### src/rtl/rsbus_r2d_rdy_ctrl.sv
// rtl/rsbus_r2d_rdy_ctrl.sv - per-channel short/long credit tracking and frm_o_rdy generation for the r2d frame port
// Define RSBUS_R2D_RDY_CTRL_STATS_EN to add the stat_frm/stat_stall counters.
module rsbus_r2d_rdy_ctrl #(
  parameter int NUM_CH     = 4,
  parameter int S_CREDITS  = 4,
  parameter int L_CREDITS  = 2,
  parameter int S_WORDS    = 2,
  parameter int L_WORDS    = 9,
  parameter int RDY_MARGIN = 1
) (
  input  logic        clk,
  input  logic        rst,
  input  logic        frm_i_stb,
  input  logic        frm_i_sof,
  input  logic [3:0]  frm_i_iid,
  input  logic [71:0] frm_i_bus,
  output logic [1:0]  frm_o_rdy,
  input  logic        ret_stb,
  input  logic [3:0]  ret_iid,
  input  logic        ret_len,
  output logic [3:0]  err_o,
  input  logic        err_clr
`ifdef RSBUS_R2D_RDY_CTRL_STATS_EN
  ,
  output logic [31:0] stat_frm,
  output logic [31:0] stat_stall
`endif
);

  localparam logic [4:0] NUM_CH_W = 5'(NUM_CH);
  localparam logic [3:0] S_MAX    = 4'(S_CREDITS);
  localparam logic [3:0] L_MAX    = 4'(L_CREDITS);
  localparam logic [3:0] MARGIN   = 4'(RDY_MARGIN);
  localparam logic [7:0] S_LOAD   = 8'(S_WORDS - 1);
  localparam logic [7:0] L_LOAD   = 8'(L_WORDS - 1);

  localparam logic [0:0] ST_IDLE = 1'b0;
  localparam logic [0:0] ST_BODY = 1'b1;

  logic [3:0] s_cnt_q [NUM_CH];
  logic [3:0] s_cnt_d [NUM_CH];
  logic [3:0] l_cnt_q [NUM_CH];
  logic [3:0] l_cnt_d [NUM_CH];
  logic [5:0] s_upd   [NUM_CH];
  logic [5:0] l_upd   [NUM_CH];
  logic [1:0] rdy_q, rdy_d;
  logic [3:0] err_q, err_d;
  logic [0:0] state_q, state_d;
  logic [7:0] wcnt_q, wcnt_d;
  logic [7:0] load;

  logic frm_len, frm_iid_ok, ret_iid_ok, cons, ret_ok;
  logic uflow, oflow, frame_err, bad_iid;
  logic unused_bus;

  assign frm_len    = frm_i_bus[39];
  assign unused_bus = ^{frm_i_bus[71:40], frm_i_bus[38:0]};
  assign frm_iid_ok = {1'b0, frm_i_iid} < NUM_CH_W;
  assign ret_iid_ok = {1'b0, ret_iid} < NUM_CH_W;
  assign cons       = frm_i_stb && frm_i_sof && frm_iid_ok;
  assign ret_ok     = ret_stb && ret_iid_ok;
  assign bad_iid    = (frm_i_stb && frm_i_sof && !frm_iid_ok) || (ret_stb && !ret_iid_ok);

  // Result is {underflow, overflow, next_count}; a consume and return on the same counter cancel.
  function automatic logic [5:0] cnt_upd(input logic [3:0] cnt, input logic [3:0] max_v,
                                         input logic dec, input logic inc);
    logic [5:0] r;
    r = {2'b00, cnt};
    if (dec && !inc) begin
      if (cnt == 4'd0) r[5] = 1'b1;
      else             r[3:0] = cnt - 4'd1;
    end else if (inc && !dec) begin
      if (cnt >= max_v) r[4] = 1'b1;
      else              r[3:0] = cnt + 4'd1;
    end
    return r;
  endfunction

  always_comb begin
    uflow = 1'b0;
    oflow = 1'b0;
    rdy_d = 2'b11;
    for (int ch = 0; ch < NUM_CH; ch++) begin
      s_upd[ch] = cnt_upd(s_cnt_q[ch], S_MAX,
                          cons && !frm_len && (frm_i_iid == 4'(ch)),
                          ret_ok && !ret_len && (ret_iid == 4'(ch)));
      l_upd[ch] = cnt_upd(l_cnt_q[ch], L_MAX,
                          cons && frm_len && (frm_i_iid == 4'(ch)),
                          ret_ok && ret_len && (ret_iid == 4'(ch)));
      s_cnt_d[ch] = s_upd[ch][3:0];
      l_cnt_d[ch] = l_upd[ch][3:0];
      uflow = uflow | s_upd[ch][5] | l_upd[ch][5];
      oflow = oflow | s_upd[ch][4] | l_upd[ch][4];
      // Ready looks at the registered counts, giving one cycle of latency.
      rdy_d[0] = rdy_d[0] & (s_cnt_q[ch] > MARGIN);
      rdy_d[1] = rdy_d[1] & (l_cnt_q[ch] > MARGIN);
    end
  end

  always_comb begin
    state_d   = state_q;
    wcnt_d    = wcnt_q;
    frame_err = 1'b0;
    load      = frm_len ? L_LOAD : S_LOAD;
    if (frm_i_stb) begin
      if (frm_i_sof) begin
        frame_err = (state_q == ST_BODY);
        wcnt_d    = load;
        state_d   = (load == 8'd0) ? ST_IDLE : ST_BODY;
      end else if (state_q == ST_IDLE) begin
        frame_err = 1'b1;
      end else begin
        wcnt_d = wcnt_q - 8'd1;
        if (wcnt_q == 8'd1) state_d = ST_IDLE;
      end
    end
  end

  assign err_d = (err_clr ? 4'b0000 : err_q) | {bad_iid, frame_err, oflow, uflow};

  always_ff @(posedge clk or posedge rst) begin
    if (rst) begin
      for (int ch = 0; ch < NUM_CH; ch++) begin
        s_cnt_q[ch] <= S_MAX;
        l_cnt_q[ch] <= L_MAX;
      end
      rdy_q   <= 2'b00;
      err_q   <= 4'b0000;
      state_q <= ST_IDLE;
      wcnt_q  <= 8'd0;
    end else begin
      for (int ch = 0; ch < NUM_CH; ch++) begin
        s_cnt_q[ch] <= s_cnt_d[ch];
        l_cnt_q[ch] <= l_cnt_d[ch];
      end
      rdy_q   <= rdy_d;
      err_q   <= err_d;
      state_q <= state_d;
      wcnt_q  <= wcnt_d;
    end
  end

  assign frm_o_rdy = rdy_q;
  assign err_o     = err_q;

`ifdef RSBUS_R2D_RDY_CTRL_STATS_EN
  logic [31:0] stat_frm_q, stat_stall_q;

  always_ff @(posedge clk or posedge rst) begin
    if (rst) begin
      stat_frm_q   <= 32'd0;
      stat_stall_q <= 32'd0;
    end else if (err_clr) begin
      stat_frm_q   <= 32'd0;
      stat_stall_q <= 32'd0;
    end else begin
      if (cons) stat_frm_q <= stat_frm_q + 32'd1;
      if (rdy_q != 2'b11) stat_stall_q <= stat_stall_q + 32'd1;
    end
  end

  assign stat_frm   = stat_frm_q;
  assign stat_stall = stat_stall_q;
`endif

endmodule
### config.mk
export PLATFORM = ihp-sg13g2
export DESIGN_NAME = rsbus_r2d_rdy_ctrl
export DESIGN_NICKNAME = d
export VERILOG_FILES = /design/src/rtl/rsbus_r2d_rdy_ctrl.sv
export SDC_FILE = /design/constraint.sdc
export NUM_CORES = 1
export LEC_CHECK = 0
export BUFFER_PORTS_ARGS = -buffer_cell sg13g2_buf_2
export CORE_MARGIN = 24
export CORE_UTILIZATION = 50
export CTS_CLUSTER_DIAMETER = 200
export DETAILED_ROUTE_END_ITERATION = 8
export GPL_ROUTABILITY_DRIVEN = 1
export PLACE_DENSITY = 0.85
export SETUP_SLACK_MARGIN = 0.5
export SKIP_CTS_REPAIR_TIMING = 1
export SLEW_MARGIN = 20
export SYNTH_ARGS = -nofsm -noshare
export SYNTH_HDL_FRONTEND = slang
export SYNTH_SLANG_ARGS = --single-unit
### constraint.sdc
create_clock -name clk -period 2.6 [get_ports clk]
set_input_delay 0.39 -clock clk [delete_from_list [all_inputs] [get_ports clk]]
set_output_delay 0.39 -clock clk [all_outputs]
set_load 0.02 [all_outputs]
==> results of run 1 <==
[layer usage]
layer,vias to the layer above,routed length [um]
Metal5,-,0
Metal3,62,3590
Metal4,0,232
Metal2,1117,5160
Metal1,1341,-
[area by class of cell]
| class | instances | share of cell area [%] |
|---|---|---|
| multi-input cells | 263 | 48.1 |
| flip-flops and latches | 47 | 41.9 |
| clock buffers | 9 | 2.38 |
| clock inverters | 1 | 0.0991 |
| repair buffers | 33 | 5.05 |
| inverters | 25 | 2.48 |
[placed cells by master (no fill, tap or decap)]
cell	Yosys	final
buf_1	2	12
mux2_1	7	7
inv_1	25	26
and3_1	2	2
nand2b_1	14	14
a21o_1	4	4
nand3_1	11	11
buf_2	2	21
and2_1	14	14
xor2_1	2	2
nor3_2	1	1
nor4_2	1	1
nor2_1	30	30
dfrbpq_1	47	47
nor2_2	2	2
or2_1	6	6
nand4_1	20	20
a21oi_1	14	14
or3_1	6	6
a221oi_1	8	8
o21ai_1	31	31
nand3b_1	5	5
xnor2_1	6	6
buf_4	0	9
a22oi_1	6	6
or4_1	1	1
nor2b_1	12	12
and2_2	1	1
nor4_1	9	9
nor3_1	19	19
nand2_1	23	23
and4_1	8	8
[path summary, 6_finish.rpt]
path / start / slack, ns / end
setup / recovery: frm_i_bus[39] / 1.24 / s_cnt_q[10]
hold / removal: l_cnt_q[7] / 0.29 / l_cnt_q[7]
setup reg to reg: wcnt_q[2] / 1.50 / wcnt_q[5]
hold reg to reg: l_cnt_q[7] / 0.29 / l_cnt_q[7]
max in group asynchronous: rst / 1.62 / l_cnt_q[5]
min in group asynchronous: rst / 0.45 / s_cnt_q[3]
[state kept, by name (all words and copies together) (netlist names)]
signal / flops
l_cnt_q: 16
state_q: 1
s_cnt_q: 16
frm_o_rdy: 2
err_o: 4
wcnt_q: 8
[report_power, final]
part | total [mW] | internal [mW] | switching [mW]
Combinational | 0.277 | 0.135 | 0.142
Clock | 0.286 | 0.128 | 0.157
Sequential | 1.22 | 1.13 | 0.0848
Total | 1.78 | 1.40 | 0.384
[stage by stage]
step / hold slack [ns] / cell area, um^2
2_1_floorplan: 0.262 / 5230
3_3_place_gp: 0.275 / 5360
3_5_place_dp: 0.280 / 5360
4_1_cts: 0.295 / 5490
5_1_grt: 0.316 / 5490
6_report: 0.292 / 5490
[kinds of logic after synthesis]
| kind of cell | share of synthesized area [%] |
|---|---|
| DFF | 44.0 |
| buffers and inverters | 5.45 |
| AOI/OAI and AO/OA | 12.2 |
| muxes | 2.43 |
| and+or+nand+nor | 33.6 |
| xor gates and xnor gates | 2.22 |
[critical path: stages]
cell and delay (ns):
buf_2 0.07, buf_1 0.14, inv_1 0.14, nand4_1 0.28, nor3_2 0.18, and3_1 0.18
a221oi_1 0.08
==> summary.txt, run 1 <==
Layout
  – Area of the multi-input gates: 2640 um^2
  – NumNets Final: around 470
  – Post-Layout Cell Count: 378
  – FF+latch area: ~2300 um^2
  – Share of layout cells above drive strength 1: 9.26%
  – Ant. Diodes: 0
  – Post-Route Utilization: 54.7%
  – Synth-to-Final Area Change: 5.07%
  – Fillers: 570

Worst setup path
  – Worst setup SP type: input port
  – Worst Reg-to-Reg Cells: 5
  – Crit path required time: 2.71 ns
  – Critical Path End Type: flop
  – Crit Path Max Fanout: 8
  – Kind of critical path: in -> reg
  – Critical path arrival: 1.47 ns

Timing
  – Count of final hold-check violations: 0
  – Fin crit share: 52.4%
  – Final min period: 1.36 ns
  – RSZ-0062 raised after global routing: no
  – Max-slew violation count: 0
  – Worst-Margin Slew: 0.374 ns
  – Max_slew headroom: 85.1%
  – Fmax: 734 MHz
  – Final setup viols: 0
  – Max-fanout violation count: 0
  – Setup total negative slack: 0 ns
  – Clock Skew: 0.00991 ns
  – Worst Slack Setup Final: 1.24 ns

Clock network
  – CTS buffer count: 9
  – CTS Buffer Depth: 2
  – H-tree Lvls: 3
  – Clock root cell: buf_4
  – Reg clk slew, reported paths: 0.05 ns
  – Worst-skew pair later-pin latency: 0.24 ns
  – Clock Sinks: 47
  – CTS tree: done

Yosys
  – Post-synthesis sequential area ratio: between 40 and 50%
  – Synth Area per Inst: 15.2 um^2
  – Yosys reg bits: 47
  – Leading area contributor after synthesis: dfrbpq_1
  – Post-synth top flop: dfrbpq_1
  – Post-synth top area share: around 44%
  – Synth Instances: between 300 and 400
  – Top post-synthesis cells by area: dfrbpq_1 (44%), o21ai_1 (5.4%), nand4_1 (4.2%), nor2_1 (4.2%), nor3_1 (3.3%)
  – Most common cell in the netlist: dfrbpq_1
  – YS warnings: 1
  – Commonest cells in the synthesized netlist: dfrbpq_1 (47), o21ai_1 (31), nor2_1 (30), inv_1 (25), nand2_1 (23)
  – Mapped Nets: 430
  – Post-synthesis instance area: 5230 um^2
  – Unique masters post-synth: 33

Routing
  – 1st-pass router iterations: 4
  – Starting DRT DRC Count: 176
  – Vias: 2,520
  – Drt drc: 0
  – Vias per inst: 6.67
  – DRT Wirelength: 8.98 mm
  – Routed length per instance: 23.8 um
  – Remaining antenna violation count: 0

Hold path
  – Hold depth: 2
  – Hold WC Path Type: reg -> reg

Pwr
  – Tot Pwr: 1.78 mW
  – LEAKAGE: 307 nW
  – Worst VDD drop: between 3 and 4 mV
  – P per Cell Area: 324 nW/um^2

Floorplanning
  – Core ar.: 10,000 um^2
  – # rows: 26
  – Die Y: 150 um
  – TAP cells: 0
  – Initial core utilization: 52.0%
  – I/O pin cnt: 93
  – Die span in x: roughly 150 um
  – Die area: 22,600 um^2

GRT
  – GRT Util Overall: 5.70%
  – GRT Metal3 Usage: 7.98%
  – Largest net degree at the start of global routing: 9
  – GR Overflow Total: 0
  – Metal4 Track Usage GR: 0%
  – Metal2 Use GR: about 16%
  – First-pass GRT wire length: 14.7 mm
  – GR peak layer: Metal2
  – Vias in the first global route: 2,453
  – Initial antenna violation count: 0

Run
  – Max Cap Viol: 0

Place
  – HPWL after DPL: 7.11 mm
  – Placed Cells: 368
  – Dpl ws: 1.01 ns
  – RD Place Congestion: 0.464
  – # port buffers: 21

Run status
  – Status: completed
Note: power is estimated with default switching activity, not from simulation.
==> run 2: changes to the inputs <==
==> constraint.sdc (replaced) <==
create_clock -name clk -period 1.35 [get_ports clk]
set_input_delay 0.2025 -clock clk [delete_from_list [all_inputs] [get_ports clk]]
set_output_delay 0.2025 -clock clk [all_outputs]
set_load 0.02 [all_outputs]
==> summary.txt, run 2 (synthesis gave the netlist of run 1 again) <==
Routing
  – Routed Metal2 length: 5.74 mm (was 5.16 mm)
  – Starting DRT DRC Count: 267 (was 176)
  – Metal3 WL: 4.09 mm (was 3.59 mm)
  – Vias per inst: 6.83 (was 6.67)
  – Routed length per instance: 25.1 um (was 23.8 um)
  – Vias: 2,922 (was 2,520)
  – Remaining antenna violation count: 0 (unchanged)
  – Routed Metal4 length: 876 um (was 232 um)
  – DRT Wirelength: 10.7 mm (was 8.98 mm)
  – 1st-pass router iterations: 4 (unchanged)
  – Drt drc: 0 (unchanged)

GRT
  – Vias in the first global route: 2,457 (was 2,453)
  – Initial antenna violation count: 0 (unchanged)
  – GRT Util Overall: 5.67% (was 5.70%)
  – GR Overflow Total: 0 (unchanged)
  – First-pass GRT wire length: 14.6 mm (was 14.7 mm)
  – Largest net degree at the start of global routing: 9 (unchanged)

Place
  – RD Place Congestion: 0.468 (was 0.464)
  – Placed Cells: 374 (was 368)
  – Dpl ws: 0.0928 ns (was 1.01 ns)
  – HPWL after DPL: 7.08 mm (was 7.11 mm)
  – # port buffers: 21 (unchanged)

Worst setup path
  – Crit Path Max Fanout: 6 (was 8)
  – RR Startpoint: wcnt_q[3] (was wcnt_q[2])
  – Reg-to-reg endpoint: wcnt_q[7] (was wcnt_q[5])
  – Buffers and inverters on the worst path: 3 (unchanged)
  – Critical path arrival: 1.17 ns (was 1.47 ns)
  – Crit path capture: s_cnt_q[9] (was s_cnt_q[10])
  – Worst-path cell chain: buf_16 -> and2_2 -> buf_8 -> nand4_1 -> nor3_2 -> buf_1 -> a21oi_1 -> o21ai_1 (was buf_2 -> buf_1 -> inv_1 -> nand4_1 -> nor3_2 -> and3_1 -> a221oi_1)
  – Worst Reg-to-Reg Cells: 6 (was 5)
  – Kind of critical path: in -> reg (unchanged)
  – Cell family with most CP delay: simple AND/OR/NAND/NOR gates (unchanged)
  – Crit. path cell count: 8 (was 7)
  – Slowest stage cell, crit path: nand4_1 (unchanged)
  – Critical Path End Type: flop (unchanged)
  – Worst setup SP type: input port (unchanged)
  – Crit path from: frm_i_stb (was frm_i_bus[39])
  – Crit path required time: 1.46 ns (was 2.71 ns)
  – R2R Setup Slk: 0.36 ns (was 1.50 ns)
  – CP max stage delay: 0.21 ns (was 0.28 ns)

Timing
  – Max_slew headroom: 90.3% (was 85.1%)
  – Worst-Margin Slew: 0.242 ns (was 0.374 ns)
  – Clock Skew: 0.0105 ns (was 0.00991 ns)
  – Worst Slack Setup Final: 0.284 ns (was 1.24 ns)
  – Count of final hold-check violations: 0 (unchanged)
  – Max-slew violation count: 0 (unchanged)
  – Final setup viols: 0 (unchanged)
  – RSZ-0062 raised after global routing: yes (was no)
  – Fmax: 938 MHz
  – Fin crit share: 78.9%
  – Setup total negative slack: 0 ns (unchanged)
  – Max-fanout violation count: 0 (unchanged)
  – Final min period: 1.07 ns

Layout
  – NumNets Final: 516 (was 466)
  – Most frequent cells in the layout: buf_1 (45), dfrbpq_1 (43), o21ai_1 (31) (was dfrbpq_1 (47), o21ai_1 (31), nor2_1 (30))
  – Largest regs: l_cnt_q (16), s_cnt_q (16), wcnt_q (8) (unchanged)
  – Most common cell after layout, fill and taps aside: buf_1 (was dfrbpq_1)
  – Post-Layout Cell Count: 428 (was 378)
  – Synth-to-Final Area Change: 23.6% (was 5.07%)
  – Ant. Diodes: 0 (unchanged)
  – Fillers: 467 (was 570)
  – Share of layout cells above drive strength 1: 24.3% (was 9.26%)

Clock network
  – CTS buffer count: 9 (unchanged)
  – Reg clk slew, reported paths: 0.05 ns (about the same)
  – Worst-skew pair later-pin latency: 0.24 ns (about the same)
  – Clock Sinks: 47 (unchanged)
  – H-tree Lvls: 3 (unchanged)
  – Clock root cell: buf_4 (unchanged)
  – CTS tree: done (unchanged)
  – CTS Buffer Depth: 2 (unchanged)

Pwr
  – P per Cell Area: 555 nW/um^2 (was 324 nW/um^2)
  – LEAKAGE: 271 nW (was 307 nW)
  – Tot Pwr: 3.59 mW (was 1.78 mW)
  – Worst VDD drop: 11.1 mV (was 3.18 mV)

Floorplanning
  – # rows: 26 (unchanged)
  – Die Y: 150 um (unchanged)
  – Core ar.: 10,000 um^2 (unchanged)
  – TAP cells: 0 (unchanged)
  – I/O pin cnt: 93 (unchanged)
  – Initial core utilization: 52.0% (unchanged)
  – Die area: 22,600 um^2 (unchanged)
  – Die span in x: 150 um (unchanged)

Hold path
  – Hold_sp: frm_i_bus[39] (was l_cnt_q[7])
  – Hold WC Path Type: in -> reg (was reg -> reg)

Run
  – Max Cap Viol: 0 (unchanged)

Run status
  – Status: completed (unchanged)
[run 2: changes by cell type in the layout (fill, tap and decap cells not counted), moves of 5 or more]
cell	previous run	this run
and4_2	0	5
buf_8	0	6
nor4_2	1	7
nor2b_1	12	7
nor4_1	9	3
buf_1	12	45
and4_1	8	3
nor3_1	19	7
nor2b_2	0	5
buf_16	0	6
nor3_2	1	13
[run 2: worst register-to-register path, delay by kind of cell (launching register included)]
kind                      cells  stage delay [ns]
DFF                           1             0.20
xor gates and xnor gates      1             0.10
buffers and inverters         1             0.13
and+or+nand+nor               4             0.45
[run 2: where the power goes]
part / total, mW / internal [mW] / switching, mW
clock: 0.558 / 0.248 / 0.310
combinational: 0.674 / 0.347 / 0.327
sequential: 2.36 / 2.18 / 0.171
[run 2: how the worst min path moves through the flow]
stage                       endpoint  depth (start not counted)  slack (ns)
after floorplan           l_cnt_q[7]                          2        0.26
after global placement    s_cnt_q[7]                          2        0.27
after detailed placement  l_cnt_q[3]                          2        0.29
after CTS                  wcnt_q[0]                          2        0.18
after global routing       wcnt_q[0]                          2        0.17
final                      wcnt_q[0]                          2        0.19
[run 2: final cells by class]
type,count,area (um^2),area share [%]
Clock buffer,9,131,2.02
Timing Repair Buffer,83,987,15.3
Sequential cell,47,2310,35.8
Multi-Input combinational cell,263,2880,44.7
Clock inverter,1,5.44,0.0843
Inverter,25,142,2.19
[run 2: per-layer routing]
metal	part of all wire, %	vias to the layer above	global-route usage [%]
Metal1	-	1445	-
Metal2	53	1328	15.3
Metal3	38	141	8.05
Metal4	8.2	8	0.227
Metal5	0.22	-	0
[run 2: stage by stage]
step	hold slack, ns	util, %	cell area, um^2
final	0.187	64.3	6460
after global routing	0.165	64.3	6460
after CTS	0.178	55.9	5620
after detailed placement	0.291	54.6	5480
after global placement	0.274	54.6	5480
after floorplan	0.262	-	5340
